File: config.mk
export PLATFORM = ihp-sg13g2
export DESIGN_NAME = useq_mailbox_flat
export DESIGN_NICKNAME = d
export VERILOG_FILES = /design/src/rtl/useq_pkg.sv /design/src/rtl/useq_mailbox_if.sv /design/src/rtl/useq_mbox_fifo.sv /design/src/rtl/useq_mailbox.sv /design/src/flat_wrapper.sv
export SDC_FILE = /design/constraint.sdc
export NUM_CORES = 1
export LEC_CHECK = 0
export BUFFER_PORTS_ARGS = -buffer_cell sg13g2_buf_2
export CAP_MARGIN = 20
export CORE_MARGIN = 17
export CORE_UTILIZATION = 55
export DETAILED_ROUTE_END_ITERATION = 7
export HOLD_SLACK_MARGIN = 0.02
export PLACE_DENSITY_LB_ADDON = 0.08
export SLEW_MARGIN = 20
export SYNTH_ARGS = -nofsm -noshare
export SYNTH_HDL_FRONTEND = slang
export SYNTH_HIERARCHICAL = 1
export SYNTH_SLANG_ARGS = --single-unit
File: constraint.sdc
create_clock -name clk -period 1.6 [get_ports clk]
set_clock_uncertainty 0.1 [all_clocks]
set_input_delay 0.08 -clock clk [delete_from_list [all_inputs] [get_ports clk]]
set_output_delay 0.08 -clock clk [all_outputs]
set_load 0.05 [all_outputs]
File: src/rtl/useq_pkg.sv
// Shared definitions for the useq mailbox: error-flag layout and count-vector packing.
package useq_pkg;

    localparam int ERR_H2C_OVF  = 0;
    localparam int ERR_H2C_UDF  = 1;
    localparam int ERR_C2H_OVF  = 2;
    localparam int ERR_C2H_UDF  = 3;
    localparam int ERR_PER_CHAN = 4;

    // LSB of channel 'chan' inside a packed per-channel count vector of 'nw'-bit fields.
    function automatic int count_lsb(input int chan, input int nw);
        return chan * nw;
    endfunction

endpackage

File: src/rtl/useq_mailbox_if.sv
// Host/core bus bundle for the useq mailbox; slave is the mailbox, master is the host/core side.
interface useq_mailbox_if #(
    parameter int DATA_W   = 8,
    parameter int DEPTH    = 16,
    parameter int NUM_CHAN = 2
);
    localparam int AW = $clog2(DEPTH);
    localparam int CW = (NUM_CHAN > 1) ? $clog2(NUM_CHAN) : 1;
    localparam int NW = AW + 1;

    logic                     h_wr;
    logic [CW-1:0]            h_wr_chan;
    logic [DATA_W-1:0]        h_wr_data;
    logic                     h_rd;
    logic [CW-1:0]            h_rd_chan;
    logic [DATA_W-1:0]        h_rd_data;
    logic                     h_rd_valid;
    logic                     c_wr;
    logic [CW-1:0]            c_wr_chan;
    logic [DATA_W-1:0]        c_wr_data;
    logic                     c_rd;
    logic [CW-1:0]            c_rd_chan;
    logic [DATA_W-1:0]        c_rd_data;
    logic                     c_rd_valid;
    logic [NUM_CHAN*NW-1:0]   h2c_count;
    logic [NUM_CHAN*NW-1:0]   c2h_count;
    logic [NUM_CHAN-1:0]      h2c_full;
    logic [NUM_CHAN-1:0]      h2c_empty;
    logic [NUM_CHAN-1:0]      c2h_full;
    logic [NUM_CHAN-1:0]      c2h_empty;
    logic [NUM_CHAN-1:0]      core_irq;
    logic [NUM_CHAN-1:0]      host_irq;
    logic [4*NUM_CHAN-1:0]    err;
    logic                     err_clr;

    modport slave (
        input  h_wr, h_wr_chan, h_wr_data, h_rd, h_rd_chan,
        input  c_wr, c_wr_chan, c_wr_data, c_rd, c_rd_chan, err_clr,
        output h_rd_data, h_rd_valid, c_rd_data, c_rd_valid,
        output h2c_count, c2h_count, h2c_full, h2c_empty, c2h_full, c2h_empty,
        output core_irq, host_irq, err
    );

    modport master (
        output h_wr, h_wr_chan, h_wr_data, h_rd, h_rd_chan,
        output c_wr, c_wr_chan, c_wr_data, c_rd, c_rd_chan, err_clr,
        input  h_rd_data, h_rd_valid, c_rd_data, c_rd_valid,
        input  h2c_count, c2h_count, h2c_full, h2c_empty, c2h_full, c2h_empty,
        input  core_irq, host_irq, err
    );

endinterface

File: src/rtl/useq_mbox_fifo.sv
// Single-direction mailbox FIFO: head-of-queue peek, accept/error strobes and a
// registered pulse when the fill level rises through the threshold.
module useq_mbox_fifo #(
    parameter int DATA_W     = 8,
    parameter int DEPTH      = 16,
    parameter int IRQ_THRESH = 1,
    localparam int AW        = $clog2(DEPTH),
    localparam int NW        = AW + 1
) (
    input  logic              clk,
    input  logic              rst_n,
    input  logic              wr,
    input  logic [DATA_W-1:0] wr_data,
    input  logic              rd,
    output logic [DATA_W-1:0] rd_head,
    output logic              rd_acc,
    output logic [NW-1:0]     count,
    output logic              full,
    output logic              empty,
    output logic              ovf,
    output logic              udf,
    output logic              xing
);

    logic [DATA_W-1:0] mem_q [DEPTH];
    logic [AW-1:0]     wptr_q, wptr_d;
    logic [AW-1:0]     rptr_q, rptr_d;
    logic [NW-1:0]     count_q, count_d;
    logic              above_q, above_d;
    logic              xing_q, xing_d;
    logic              wr_acc_s;

    assign rd_head = mem_q[rptr_q];
    assign count   = count_q;
    assign xing    = xing_q;

    // Acceptance, error strobes and next-state for pointers, level and threshold tracking.
    always_comb begin
        full     = (count_q == NW'(DEPTH));
        empty    = (count_q == {NW{1'b0}});
        wr_acc_s = wr & ~full;
        rd_acc   = rd & ~empty;
        ovf      = wr & full;
        udf      = rd & empty;

        if (wr_acc_s) begin
            wptr_d = wptr_q + AW'(1);
        end else begin
            wptr_d = wptr_q;
        end

        if (rd_acc) begin
            rptr_d = rptr_q + AW'(1);
        end else begin
            rptr_d = rptr_q;
        end

        case ({wr_acc_s, rd_acc})
            2'b10:   count_d = count_q + NW'(1);
            2'b01:   count_d = count_q - NW'(1);
            default: count_d = count_q;
        endcase

        // The pulse follows the registered level, so it lands one cycle after the count moves.
        above_d = (count_q >= NW'(IRQ_THRESH));
        xing_d  = above_d & ~above_q;
    end

    // Pointer, level and threshold state with synchronous reset.
    always_ff @(posedge clk) begin
        if (!rst_n) begin
            wptr_q  <= {AW{1'b0}};
            rptr_q  <= {AW{1'b0}};
            count_q <= {NW{1'b0}};
            above_q <= 1'b0;
            xing_q  <= 1'b0;
        end else begin
            wptr_q  <= wptr_d;
            rptr_q  <= rptr_d;
            count_q <= count_d;
            above_q <= above_d;
            xing_q  <= xing_d;
        end
    end

    // Storage is deliberately not reset; a stale entry is unreachable once pointers clear.
    always_ff @(posedge clk) begin
        if (rst_n && wr_acc_s) begin
            mem_q[wptr_q] <= wr_data;
        end
    end

endmodule

File: src/rtl/useq_mailbox.sv
// Multi-channel host<->core mailbox: per-channel h2c/c2h FIFOs, channel decode,
// registered read ports and sticky per-channel error flags.
module useq_mailbox
    import useq_pkg::*;
#(
    parameter int DATA_W     = 8,
    parameter int DEPTH      = 16,
    parameter int NUM_CHAN   = 2,
    parameter int IRQ_THRESH = 1
) (
    input  logic            clk,
    input  logic            rst_n,
    useq_mailbox_if.slave   bus
);

    localparam int AW = $clog2(DEPTH);
    localparam int CW = (NUM_CHAN > 1) ? $clog2(NUM_CHAN) : 1;
    localparam int NW = AW + 1;
    localparam int EW = ERR_PER_CHAN * NUM_CHAN;

    logic [DATA_W-1:0]   h2c_head_s [NUM_CHAN];
    logic [DATA_W-1:0]   c2h_head_s [NUM_CHAN];
    logic [NUM_CHAN-1:0] h2c_rd_acc_s, c2h_rd_acc_s;
    logic [NUM_CHAN-1:0] h2c_ovf_s, h2c_udf_s, c2h_ovf_s, c2h_udf_s;

    logic [DATA_W-1:0]   h_rd_data_q, h_rd_data_d;
    logic                h_rd_valid_q, h_rd_valid_d;
    logic [DATA_W-1:0]   c_rd_data_q, c_rd_data_d;
    logic                c_rd_valid_q, c_rd_valid_d;
    logic [EW-1:0]       err_q, err_d;

    // A select outside 0..NUM_CHAN-1 matches no channel, so the strobe vanishes silently.
    for (genvar k = 0; k < NUM_CHAN; k++) begin : g_chan
        logic [NW-1:0] h2c_cnt_s, c2h_cnt_s;

        useq_mbox_fifo #(
            .DATA_W     (DATA_W),
            .DEPTH      (DEPTH),
            .IRQ_THRESH (IRQ_THRESH)
        ) u_h2c (
            .clk     (clk),
            .rst_n   (rst_n),
            .wr      (bus.h_wr & (bus.h_wr_chan == CW'(k))),
            .wr_data (bus.h_wr_data),
            .rd      (bus.c_rd & (bus.c_rd_chan == CW'(k))),
            .rd_head (h2c_head_s[k]),
            .rd_acc  (h2c_rd_acc_s[k]),
            .count   (h2c_cnt_s),
            .full    (bus.h2c_full[k]),
            .empty   (bus.h2c_empty[k]),
            .ovf     (h2c_ovf_s[k]),
            .udf     (h2c_udf_s[k]),
            .xing    (bus.core_irq[k])
        );

        useq_mbox_fifo #(
            .DATA_W     (DATA_W),
            .DEPTH      (DEPTH),
            .IRQ_THRESH (IRQ_THRESH)
        ) u_c2h (
            .clk     (clk),
            .rst_n   (rst_n),
            .wr      (bus.c_wr & (bus.c_wr_chan == CW'(k))),
            .wr_data (bus.c_wr_data),
            .rd      (bus.h_rd & (bus.h_rd_chan == CW'(k))),
            .rd_head (c2h_head_s[k]),
            .rd_acc  (c2h_rd_acc_s[k]),
            .count   (c2h_cnt_s),
            .full    (bus.c2h_full[k]),
            .empty   (bus.c2h_empty[k]),
            .ovf     (c2h_ovf_s[k]),
            .udf     (c2h_udf_s[k]),
            .xing    (bus.host_irq[k])
        );

        assign bus.h2c_count[count_lsb(k, NW) +: NW] = h2c_cnt_s;
        assign bus.c2h_count[count_lsb(k, NW) +: NW] = c2h_cnt_s;
    end

    assign bus.h_rd_data  = h_rd_data_q;
    assign bus.h_rd_valid = h_rd_valid_q;
    assign bus.c_rd_data  = c_rd_data_q;
    assign bus.c_rd_valid = c_rd_valid_q;
    assign bus.err        = err_q;

    // Read-port muxing and sticky error update; new errors win over a same-cycle clear.
    always_comb begin
        h_rd_data_d  = h_rd_data_q;
        h_rd_valid_d = 1'b0;
        c_rd_data_d  = c_rd_data_q;
        c_rd_valid_d = 1'b0;

        if (bus.err_clr) begin
            err_d = {EW{1'b0}};
        end else begin
            err_d = err_q;
        end

        for (int k = 0; k < NUM_CHAN; k++) begin
            h_rd_data_d  = c2h_rd_acc_s[k] ? c2h_head_s[k] : h_rd_data_d;
            h_rd_valid_d = h_rd_valid_d | c2h_rd_acc_s[k];
            c_rd_data_d  = h2c_rd_acc_s[k] ? h2c_head_s[k] : c_rd_data_d;
            c_rd_valid_d = c_rd_valid_d | h2c_rd_acc_s[k];

            err_d[ERR_PER_CHAN*k + ERR_H2C_OVF] = err_d[ERR_PER_CHAN*k + ERR_H2C_OVF] | h2c_ovf_s[k];
            err_d[ERR_PER_CHAN*k + ERR_H2C_UDF] = err_d[ERR_PER_CHAN*k + ERR_H2C_UDF] | h2c_udf_s[k];
            err_d[ERR_PER_CHAN*k + ERR_C2H_OVF] = err_d[ERR_PER_CHAN*k + ERR_C2H_OVF] | c2h_ovf_s[k];
            err_d[ERR_PER_CHAN*k + ERR_C2H_UDF] = err_d[ERR_PER_CHAN*k + ERR_C2H_UDF] | c2h_udf_s[k];
        end
    end

    // Output registers with synchronous reset.
    always_ff @(posedge clk) begin
        if (!rst_n) begin
            h_rd_data_q  <= {DATA_W{1'b0}};
            h_rd_valid_q <= 1'b0;
            c_rd_data_q  <= {DATA_W{1'b0}};
            c_rd_valid_q <= 1'b0;
            err_q        <= {EW{1'b0}};
        end else begin
            h_rd_data_q  <= h_rd_data_d;
            h_rd_valid_q <= h_rd_valid_d;
            c_rd_data_q  <= c_rd_data_d;
            c_rd_valid_q <= c_rd_valid_d;
            err_q        <= err_d;
        end
    end

endmodule
File: src/flat_wrapper.sv
// flat-port wrapper written by rule: the top's interface ports become plain ports
module useq_mailbox_flat import useq_pkg::*;
#(
    parameter int DATA_W     = 8,
    parameter int DEPTH      = 16,
    parameter int NUM_CHAN   = 2,
    parameter int IRQ_THRESH = 1
)
  (clk, rst_n, bus_h_wr, bus_h_wr_chan, bus_h_wr_data, bus_h_rd, bus_h_rd_chan, bus_c_wr, bus_c_wr_chan, bus_c_wr_data, bus_c_rd, bus_c_rd_chan, bus_err_clr, bus_h_rd_data, bus_h_rd_valid, bus_c_rd_data, bus_c_rd_valid, bus_h2c_count, bus_c2h_count, bus_h2c_full, bus_h2c_empty, bus_c2h_full, bus_c2h_empty, bus_core_irq, bus_host_irq, bus_err);
  useq_mailbox_if #(.DATA_W(DATA_W), .DEPTH(DEPTH), .NUM_CHAN(NUM_CHAN)) bus_i ();
  input  logic clk;
  input  logic rst_n;
  input wire logic [$bits(bus_i.h_wr)-1:0] bus_h_wr;
  input wire logic [$bits(bus_i.h_wr_chan)-1:0] bus_h_wr_chan;
  input wire logic [$bits(bus_i.h_wr_data)-1:0] bus_h_wr_data;
  input wire logic [$bits(bus_i.h_rd)-1:0] bus_h_rd;
  input wire logic [$bits(bus_i.h_rd_chan)-1:0] bus_h_rd_chan;
  input wire logic [$bits(bus_i.c_wr)-1:0] bus_c_wr;
  input wire logic [$bits(bus_i.c_wr_chan)-1:0] bus_c_wr_chan;
  input wire logic [$bits(bus_i.c_wr_data)-1:0] bus_c_wr_data;
  input wire logic [$bits(bus_i.c_rd)-1:0] bus_c_rd;
  input wire logic [$bits(bus_i.c_rd_chan)-1:0] bus_c_rd_chan;
  input wire logic [$bits(bus_i.err_clr)-1:0] bus_err_clr;
  output wire logic [$bits(bus_i.h_rd_data)-1:0] bus_h_rd_data;
  output wire logic [$bits(bus_i.h_rd_valid)-1:0] bus_h_rd_valid;
  output wire logic [$bits(bus_i.c_rd_data)-1:0] bus_c_rd_data;
  output wire logic [$bits(bus_i.c_rd_valid)-1:0] bus_c_rd_valid;
  output wire logic [$bits(bus_i.h2c_count)-1:0] bus_h2c_count;
  output wire logic [$bits(bus_i.c2h_count)-1:0] bus_c2h_count;
  output wire logic [$bits(bus_i.h2c_full)-1:0] bus_h2c_full;
  output wire logic [$bits(bus_i.h2c_empty)-1:0] bus_h2c_empty;
  output wire logic [$bits(bus_i.c2h_full)-1:0] bus_c2h_full;
  output wire logic [$bits(bus_i.c2h_empty)-1:0] bus_c2h_empty;
  output wire logic [$bits(bus_i.core_irq)-1:0] bus_core_irq;
  output wire logic [$bits(bus_i.host_irq)-1:0] bus_host_irq;
  output wire logic [$bits(bus_i.err)-1:0] bus_err;
  assign bus_i.h_wr = bus_h_wr;
  assign bus_i.h_wr_chan = bus_h_wr_chan;
  assign bus_i.h_wr_data = bus_h_wr_data;
  assign bus_i.h_rd = bus_h_rd;
  assign bus_i.h_rd_chan = bus_h_rd_chan;
  assign bus_i.c_wr = bus_c_wr;
  assign bus_i.c_wr_chan = bus_c_wr_chan;
  assign bus_i.c_wr_data = bus_c_wr_data;
  assign bus_i.c_rd = bus_c_rd;
  assign bus_i.c_rd_chan = bus_c_rd_chan;
  assign bus_i.err_clr = bus_err_clr;
  assign bus_h_rd_data = bus_i.h_rd_data;
  assign bus_h_rd_valid = bus_i.h_rd_valid;
  assign bus_c_rd_data = bus_i.c_rd_data;
  assign bus_c_rd_valid = bus_i.c_rd_valid;
  assign bus_h2c_count = bus_i.h2c_count;
  assign bus_c2h_count = bus_i.c2h_count;
  assign bus_h2c_full = bus_i.h2c_full;
  assign bus_h2c_empty = bus_i.h2c_empty;
  assign bus_c2h_full = bus_i.c2h_full;
  assign bus_c2h_empty = bus_i.c2h_empty;
  assign bus_core_irq = bus_i.core_irq;
  assign bus_host_irq = bus_i.host_irq;
  assign bus_err = bus_i.err;
  useq_mailbox #(.DATA_W(DATA_W), .DEPTH(DEPTH), .NUM_CHAN(NUM_CHAN), .IRQ_THRESH(IRQ_THRESH)) u_core (.clk(clk), .rst_n(rst_n), .bus(bus_i));
endmodule
After elaboration in Yosys (flattened, before gate mapping)
Memories as Yosys holds them, arrays and structs flattened. A register that Yosys moved wholly into a read port is not among the register bits.
Index checks and enable logic that the tools add are counted.
{"block": "word_totals", "reg_bits": 86, "ram_bits": 512, "inputBits": 27, "output_inout_bits": 58, "elab_cells": 154, "mem_count": 4}
{"block": "classes", "add_sub_neg": 16, "order_cmp": 4, "n_eq_ne": 12, "muxes": 25, "bitwise_logic": 54, "reduce_logical": 14}
{"name": "u_core.g_chan[0].u_c2h.mem_q", "words": 16, "word_bits": 8, "rd": 1, "rd_ports_with_merged_regs": 1, "wr": 1, "line": "useq_mbox_fifo.sv:25", "source": "logic [DATA_W-1:0] mem_q [DEPTH];"}
{"name": "u_core.g_chan[0].u_h2c.mem_q", "words": 16, "word_bits": 8, "rd": 1, "rd_ports_with_merged_regs": 1, "wr": 1, "line": "useq_mbox_fifo.sv:25"}
{"name": "u_core.g_chan[1].u_c2h.mem_q", "words": 16, "word_bits": 8, "rd": 1, "rd_ports_with_merged_regs": 1, "wr": 1, "line": "useq_mbox_fifo.sv:25"}
{"name": "u_core.g_chan[1].u_h2c.mem_q", "words": 16, "word_bits": 8, "rd": 1, "rd_ports_with_merged_regs": 1, "wr": 1, "line": "useq_mbox_fifo.sv:25"}
{"cell": "8-bit 2-to-1 mux", "n": 5}
{"cell": "5-bit one-hot mux with 2 select lines", "n": 4}
{"cell": "4-bit by 1-bit adder with 4-bit output (second input constant)", "n": 8}
{"cell": "4-bit 2-to-1 mux", "n": 8}
{"cell": "1-bit bitwise AND", "n": 28}
{"cell": "5-bit by 1-bit adder with 5-bit output (second input constant)", "n": 4}
{"cell": "5-bit == test (second input constant)", "n": 4}
{"cell": "5-bit by 1-bit >= comparator with 1-bit output (second input constant)", "n": 4}
{"cell": "5-bit logical NOT", "n": 4}
{"cell": "5-bit by 1-bit subtractor with 5-bit output (second input constant)", "n": 4}
{"cell": "1-bit inverter", "n": 16}
{"cell": "2-bit nonzero test", "n": 6}
{"cell": "1-bit OR", "n": 10}
{"cell": "2-bit by 1-bit == test with 1-bit output (second input constant)", "n": 4}
{"cell": "2-bit == test (second input constant)", "n": 4}
{"cell": "1-bit 2-to-1 mux", "n": 8}
{"cell": "1-bit logical AND", "n": 4}

Logic depth before layout (Yosys ltp)
Gate-level depths: netlist of the first run.
{"block": "logic_depth", "ltp_word": 6, "ltp_mapped": 10, "mapped_depth_nobuf": 6}

Modules after synthesis
The synthesis of the first run kept the hierarchy.
{"mod": "useq_mbox_fifo at u_core.g_chan[0].u_h2c ...", "instances": 3, "cells_each": 504, "area_each_um2": 12939.7, "seq_area_each_um2": 7201.4}
{"mod": "useq_mbox_fifo at u_core.g_chan[0].u_c2h", "instances": 1, "cells_each": 508, "area_each_um2": 12986.9, "seq_area_each_um2": 7201.4}
{"mod": "useq_mailbox", "instances": 1, "cells_each": 131, "area_each_um2": 2429.5, "seq_area_each_um2": 1273.7}

Worst setup path after synthesis of the first run
OpenSTA, ideal clock, no wires.
{"block": "synth_timing", "path_kind": "flip-flop to flip-flop", "from": "register u_core.g_chan[0].u_c2h.count_q[0]", "to": "memory u_core.g_chan[0].u_c2h.mem_q[7][0]", "setup_ps": 119, "arrival_time_ps": 1514, "required_ps": 1381, "setup_slack_ps": -134, "path_stages_with_launch": 8, "path_buffers": 3, "synth_period_minus_slack_ps": 1734, "path_cell_list": "dfrbpq_1 -> buf_16 -> or4_2 -> buf_2 -> nor2_1 -> nor4_1 -> buf_4 -> mux2_1"}
{"block": "synth_between", "elab_chain_cells": 6}
{"item": "from (decl)", "line": "useq_mbox_fifo.sv:28", "source": "logic [NW-1:0] count_q, count_d;"}
{"item": "from (signal assigned)", "line": "useq_mbox_fifo.sv:74", "source": "count_q <= {NW{1'b0}};"}
{"item": "from (signal assigned)", "line": "useq_mbox_fifo.sv:80", "source": "count_q <= count_d;"}
{"item": "5-bit == test", "line": "useq_mbox_fifo.sv:39", "source": "full = (count_q == NW'(DEPTH));"}
{"item": "net bus_c2h_full[0]", "line": "flat_wrapper.sv:32", "source": "output wire logic [$bits(bus_i.c2h_full)-1:0] bus_c2h_full;"}
{"item": "1-bit inverter", "line": "useq_mbox_fifo.sv:41", "source": "wr_acc_s = wr & ~full;"}
{"item": "1-bit bitwise AND", "line": "useq_mbox_fifo.sv:41"}
{"item": "1-bit logical AND", "line": "useq_mbox_fifo.sv:88", "source": "if (rst_n && wr_acc_s) begin"}
{"item": "1-bit 2-to-1 mux", "line": "useq_mbox_fifo.sv:88"}
{"item": "1-bit 2-to-1 mux (not written as such)", "line": "useq_mbox_fifo.sv:89", "source": "mem_q[wptr_q] <= wr_data;"}
{"item": "to (decl)", "line": "useq_mbox_fifo.sv:25"}
The timed path passes the listed nets, and every way through them passes these cells.

==> results of run 1 <==
[final cells by class]
type / instances / area (sq um)
Inverter: 52 / 294
Sequential cell: 614 / 30100
Clock inverter: 1 / 7.26
Tie cell: 614 / 4460
Multi-Input combinational cell: 1240 / 20200
Timing Repair Buffer: 405 / 3780
Fill cell: 4407 / 33900
Clock buffer: 97 / 4400
[flip-flops by register name, summed over array words and instances, names as in the netlist, 8 cells and up, named ones only]
register / cells
u_core/bus.err: 8
u_core/g_chan.u_h2c/count: 10
u_core/g_chan.u_c2h/mem_q: 256
u_core/g_chan.u_c2h/rptr_q: 8
u_core/g_chan.u_h2c/mem_q: 256
u_core/g_chan.u_c2h/count: 10
u_core/g_chan.u_c2h/wptr_q: 8
u_core/bus.h_rd_data: 8
u_core/g_chan.u_h2c/wptr_q: 8
u_core/bus.c_rd_data: 8
u_core/g_chan.u_h2c/rptr_q: 8
[layout by cell type, fill, tap and decap left out, types with 4 or more instances in the layout]
cell type and count:
dfrbpq_1 613, tiehi 614, and3_1 4, nand3b_1 16
o21ai_1 58, nor2b_1 32, buf_2 171, mux2_1 483
buf_16 98, mux4_1 128, nand2b_1 26, dlygate4sd3_1 22
or3_1 5, buf_8 12, nor4_2 4, mux2_2 48
inv_2 4, nand3_1 43, a21oi_1 48, a21oi_2 4
nand4_1 50, nor3_1 26, xnor2_1 20, buf_4 14
nor2_1 49, or4_1 5, buf_1 185, a21o_1 6
inv_1 48, a22oi_1 64, nand2_1 72, and2_1 38
[power breakdown]
| group | switching, mW | total, mW | internal, mW |
|---|---|---|---|
| logic | 1.21 | 2.30 | 1.08 |
| registers | 0.263 | 22.0 | 21.7 |
| clock network | 4.52 | 13.3 | 8.80 |
| total | 5.99 | 37.6 | 31.6 |
[how the worst min path moves through the flow]
stage,depth (start not counted),end,startpoint,slack [ns]
after floorplan,1,u_core/g_chan[0].u_c2h/xing,u_core/g_chan[0].u_c2h/above_q,0.12
after global placement,1,u_core/g_chan[0].u_h2c/xing,u_core/g_chan[0].u_h2c/above_q,0.13
after detailed placement,1,u_core/g_chan[1].u_c2h/xing,u_core/g_chan[1].u_c2h/above_q,0.13
after CTS,6,u_core/bus.err[1],bus_c_rd,0.03
after global routing,6,u_core/bus.err[1],bus_c_rd,0.06
final,6,u_core/bus.err[1],bus_c_rd,0.08
[cells by family (layout without fill, tap and decap cells)]
family	after synthesis	after routing	synth area share [%]
xor+xnor	20	20	0.535
buf+inv	292	555	7.24
mux	659	659	26.9
compound gates	180	180	3.30
simple gates	381	381	6.48
other cells	5	614	0.0669
flops	614	614	55.5
[repair_timing]
action | CTS | global route
setup endpoints to repair | 0 | 19
resized for setup | 0 | 9
hold endpoints to repair | 110 | 0
hold buffers | 22 | 0
setup buffers | 0 | 1
[layer usage]
layer | up-vias | global-route usage (%)
Metal1 | 9504 | -
Metal2 | 8419 | 25.0
Metal3 | 274 | 16.7
Metal4 | 4 | 0.0486
Metal5 | - | 0
[critical path, delay by kind of cell (launching register included)]
family / cells / cell delay [ns]
compound gates: 3 / 0.27
simple gates: 2 / 0.22
mux: 1 / 0.27
flops: 1 / 0.23
buf+inv: 2 / 0.29
==> impl_metrics.json, run 1 <==
{
  "outcome": "complete, but fails checks",
  "violations": "max-fanout violations",
  "total_power_mw": 37.6,
  "io_pins": 85,
  "reg2reg_depth": 8,
  "drive_gt1_share_pct": 12.1,
  "fin_crit_ns": 1.51,
  "crit_chain": "buf_8, buf_4, mux4_1, a22oi_1, nand2_2, nand2b_1, o21ai_1, a21oi_1",
  "ys_ff_latch": 614,
  "yosysMostFrequentCell": "dfrbpq_1",
  "hpwlAfterDp_um": 70900,
  "drv_fanout": 1,
  "h-tree-depth": 4,
  "vias": 18200,
  "cts_buffer_depth": 3,
  "antenna_found_initial": 0,
  "placedCellCount": 2902,
  "max_cap_viol_count": 0,
  "core_area_sq_mm": 0.0972,
  "drc": 0,
  "cts_tree": "done",
  "cp_slowest_cell": "mux4_1",
  "max_stage_delay_ns": 0.27,
  "maxUsedRoutingLayer": "Metal5",
  "grt_pass1_wl_um": 145000,
  "synthDistinctLibCells": 37,
  "first_global_vias": 19400,
  "syn_to_final_growth_pct": 16.6,
  "fmax_ghz": 0.664,
  "critical_path_class": "reg -> reg",
  "power.density_mw_per_mm2": 594,
  "route.metal4.wl_um": 1250,
  "synth_top_area_cell": "dfrbpq_1",
  "fin_crit_sh_pct": 94.2,
  "grt_start_max_net_pins": 17,
  "drt_iter0_markers": 885,
  "rows": 82,
  "ant_nets": 0,
  "track_usage_pct": 10.2,
  "final_area_sq_mm": 0.0632,
  "metal3_length_um": 43300,
  "port_buffers": 84,
  "fin_ws_ns": 0.0935,
  "cp-endpoint": "u_core/bus.c_rd_data[2]",
  "drt-metal2-wl_um": 51100,
  "fin_util_pct": 65.1,
  "cts_made_buffers": 94,
  "nWellTaps": 0,
  "crit_fanout": 8,
  "synth_top_cells_by_area": "dfrbpq_1 (55%), mux2_1 (16%), mux4_1 (9.0%)",
  "wl_per_cell_um": 31.6,
  "slew_headroom_pct": 82.0,
  "yosysSeqAreaShare_pct": 55.5,
  "die_x_um": 348,
  "yosysWarnings": 8,
  "p_leak_nw": 2560,
  "setup_viol": 0,
  "reg2reg_slack_ns": 0.09,
  "worstMarginPinSlew_ns": 0.451,
  "drt-vias-per-instance": 6.02,
  "tns_ns": 0,
  "dpl-instance-area_sq_mm": 0.0584,
  "diodes": 0,
  "initial_core_util_pct": 55.8,
  "startpoint_type": "flip-flop",
  "clock-sinks": 614,
  "end_kind": "flip-flop",
  "hold_violations": 0,
  "clkTransAtPathRegs_ns": 0.03,
  "critPathArrivalTime_ns": 1.61,
  "root_buffer": "buf_16",
  "synthesis.area_per_instance_sq_um": 25.2,
  "crit_required_ns": 1.71,
  "final_cell_count_no_fill": 3023,
  "min_path_type": "in -> reg",
  "die_h_um": 348,
  "nets": 3048,
  "globalRoute.totalOverflow": 0,
  "place.gp.congestion": 0.478,
  "worstSkewPairLatency_ns": 0.34,
  "ys.flop_type": "dfrbpq_1",
  "synth_common_cells": "dfrbpq_1 (614), mux2_1 (483), mux4_1 (128)",
  "rsz0062_at_grt": "no",
  "final_max_slew_viol_count": 0,
  "syn_inst": 2151,
  "postRouteWirelength_um": 95600,
  "drt_pass1_iterations": 5,
  "dpl_worst_slack_ns": 0.0544,
  "irDropWorstVdd_mv": 11.3,
  "syn_area_sq_mm": 0.0542,
  "die_area_sq_mm": 0.121,
  "hold_ws_ns": 0.0809,
  "netlist.area_leader.share_pct": 55.5,
  "reg2reg_to": "u_core/bus.c_rd_data[2]"
}
Note: power is estimated with default switching activity, not from simulation.
==> run 2: changes to the inputs <==
--- a/config.mk
+++ b/config.mk
@@ -5,6 +5,7 @@
 export SDC_FILE = /design/constraint.sdc
 export NUM_CORES = 1
 export LEC_CHECK = 0
+export ABC_AREA = 1
 export BUFFER_PORTS_ARGS = -buffer_cell sg13g2_buf_2
 export CAP_MARGIN = 20
 export CORE_MARGIN = 17
==> impl_metrics.json, run 2 <==
{
  "worstSkewPairLatency_ns": 0.34,
  "final_area_sq_mm": 0.0688,
  "diodes": 0,
  "yosysWarnings": 8,
  "core_area_sq_mm": 0.102,
  "place.gp.congestion": 0.601,
  "fin_crit_ns": 1.57,
  "violations": "max-fanout violations",
  "synthDistinctLibCells": 29,
  "min_path_type": "in -> reg",
  "nWellTaps": 0,
  "irDropWorstVdd_mv": 13.8,
  "hold_violations": 0,
  "slew_headroom_pct": 81.3,
  "cts_made_buffers": 94,
  "crit_required_ns": 1.72,
  "vias": 26700,
  "syn_to_final_growth_pct": 22.1,
  "port_buffers": 84,
  "h-tree-depth": 4,
  "largest_registers": "u_core/g_chan.u_c2h/mem_q x256, u_core/g_chan.u_h2c/mem_q x256",
  "syn_inst": 3747,
  "die_x_um": 354,
  "critPathArrivalTime_ns": 1.68,
  "drt_iter0_markers": 1440,
  "outcome": "complete, but fails checks",
  "rsz0062_at_grt": "yes",
  "drc": 0,
  "synth_top_cells_by_area": "dfrbpq_1 (53%), nand2_1 (13%), nand3_1 (9.1%)",
  "nets": 4856,
  "syn_area_sq_mm": 0.0564,
  "grt_pass1_wl_um": 182000,
  "setup_viol": 0,
  "drive_gt1_share_pct": 10.6,
  "critical_path_class": "reg -> reg",
  "max_cap_viol_count": 0,
  "io_pins": 85,
  "worstMarginPinSlew_ns": 0.470,
  "track_usage_pct": 12.2,
  "drv_fanout": 1,
  "rows": 84,
  "synthesis.area_per_instance_sq_um": 15.0,
  "ys.flop_type": "dfrbpq_1",
  "die_h_um": 354,
  "grt_start_max_net_pins": 17,
  "root_buffer": "buf_16",
  "wl_per_cell_um": 24.5,
  "synth_common_cells": "nand2_1 (1017), dfrbpq_1 (614), nand3_1 (567)",
  "globalRoute.totalOverflow": 0,
  "postRouteWirelength_um": 119000,
  "antenna_found_initial": 0,
  "total_power_mw": 39.9,
  "layout_common_cells": "nand2_1 (1012), tiehi (614), dfrbpq_1 (604)",
  "hpwlAfterDp_um": 92400,
  "fin_crit_sh_pct": 97.9,
  "first_global_vias": 26600,
  "clkTransAtPathRegs_ns": 0.03,
  "fin_util_pct": 67.8,
  "drt_pass1_iterations": 5,
  "clock-sinks": 614,
  "end_kind": "flip-flop",
  "drt-vias-per-instance": 5.52,
  "cts_tree": "done",
  "synth_top_area_cell": "dfrbpq_1",
  "cts_buffer_depth": 3,
  "yosysSeqAreaShare_pct": 53.4,
  "final_common_cell": "nand2_1",
  "netlist.area_leader.share_pct": 53.4,
  "die_area_sq_mm": 0.125,
  "power.density_mw_per_mm2": 579,
  "p_leak_nw": 2400,
  "ant_nets": 0,
  "ys_ff_latch": 614,
  "yosysMostFrequentCell": "nand2_1",
  "final_max_slew_viol_count": 0,
  "initial_core_util_pct": 55.5,
  "startpoint_type": "flip-flop",
  "crit_fanout": 8,
  "fmax_ghz": 0.638,
  "dpl-instance-area_sq_mm": 0.0635
}
## run 2: changes by cell type after synthesis, sizes merged, moves of 25 or more
cell / change
nor2: +25
mux4: -128
nand2: +1022
nand3: +524
a22oi: -53
buf: +46
dlygate4sd2: -32
nand2b: +52
a21oi: +146
o21ai: +376
nand4: -42
mux2: -529
inv: +211
nor2b: +38
## run 2: power by group
group / total, mW / switching, mW / internal, mW
Sequential: 22.5 / 0.411 / 22.0
Clock: 13.4 / 4.60 / 8.80
Combinational: 3.98 / 2.63 / 1.35
## run 2: timing repair
item | CTS | global route
setup buffers | 0 | 20
setup endpoints to repair | 13 | 96
pin swaps | 2 | 28
resized for setup | 15 | 61
hold buffers | 28 | 0
hold endpoints to repair | 55 | 0
## run 2: cells by family after synthesis
logic type / after synthesis / synth area share (%)
AND/OR/NAND/NOR: 1962 / 28.6
AO/OA/AOI/OAI: 643 / 10.4
flip-flops: 614 / 53.4
buffers and inverters: 517 / 7.40
other: 5 / 0.0644
XOR/XNOR: 4 / 0.103
multiplexers: 2 / 0.0644
## run 2: path summary, 6_finish.rpt
| kind | from | end | slack [ns] | depth (start not counted) |
|---|---|---|---|---|
| min reg2reg | u_core/g_chan[1].u_h2c/above_q | u_core/g_chan[1].u_h2c/xing | 0.14 | 1 |
| max | flip-flop | u_core/bus.c_rd_data[3] | 0.03 | 12 |
| min | bus_c_wr_data[5] | u_core/g_chan[0].u_c2h/mem_q[5][5] | 0.09 | 4 |
| max reg2reg | flip-flop | u_core/bus.c_rd_data[3] | 0.03 | 12 |
## run 2: critical path, stage by stage (launching register included)
cell and delay, ns:
dfrbpq_2 0.22, inv_4 0.06, buf_4 0.13, buf_2 0.11, a21oi_1 0.04, o21ai_1 0.07, nand3_1 0.15, and2_1 0.11
a22oi_1 0.21, nand2_2 0.12, nand2_1 0.06, nor2b_1 0.04, nor2b_1 0.05
## run 2: layer usage
| layer | vias up | wire length (um) | share of wire (%) | global-route usage [%] |
|---|---|---|---|---|
| Metal1 | 14300 | - | - | - |
| Metal2 | 11900 | 57400 | 48 | 27.8 |
| Metal3 | 510 | 58100 | 49 | 21.7 |
| Metal4 | 5 | 3010 | 2.5 | 0 |
| Metal5 | - | 49 | 0.041 | 0 |
## run 2: stage by stage
| stage | setup WS [ns] | setup TNS [ns] | hold slack, ns | cells |
|---|---|---|---|---|
| 6_report | 0.0335 | 0 | 0.0912 | 4831 |
| 5_1_grt | -0.0568 | -0.337 | 0.0624 | 4831 |
| 4_1_cts | -0.00516 | -0.00516 | 0.0422 | 4811 |
| 3_5_place_dp | -0.128 | -0.676 | 0.137 | 4685 |
| 3_3_place_gp | -0.145 | -0.377 | 0.125 | 4684 |
| 2_1_floorplan | 0.0173 | 0 | 0.0698 | 4356 |
## run 2: final cells by class
| cell class | instances | area, sq um |
|---|---|---|
| clock inverters | 1 | 7.26 |
| flip-flops and latches | 614 | 30100 |
| inverters | 263 | 1480 |
| repair buffers | 631 | 6240 |
| multi-input cells | 2611 | 22200 |
| clock buffers | 97 | 4400 |
| tie cells | 614 | 4460 |
| fillers | 5139 | 32700 |
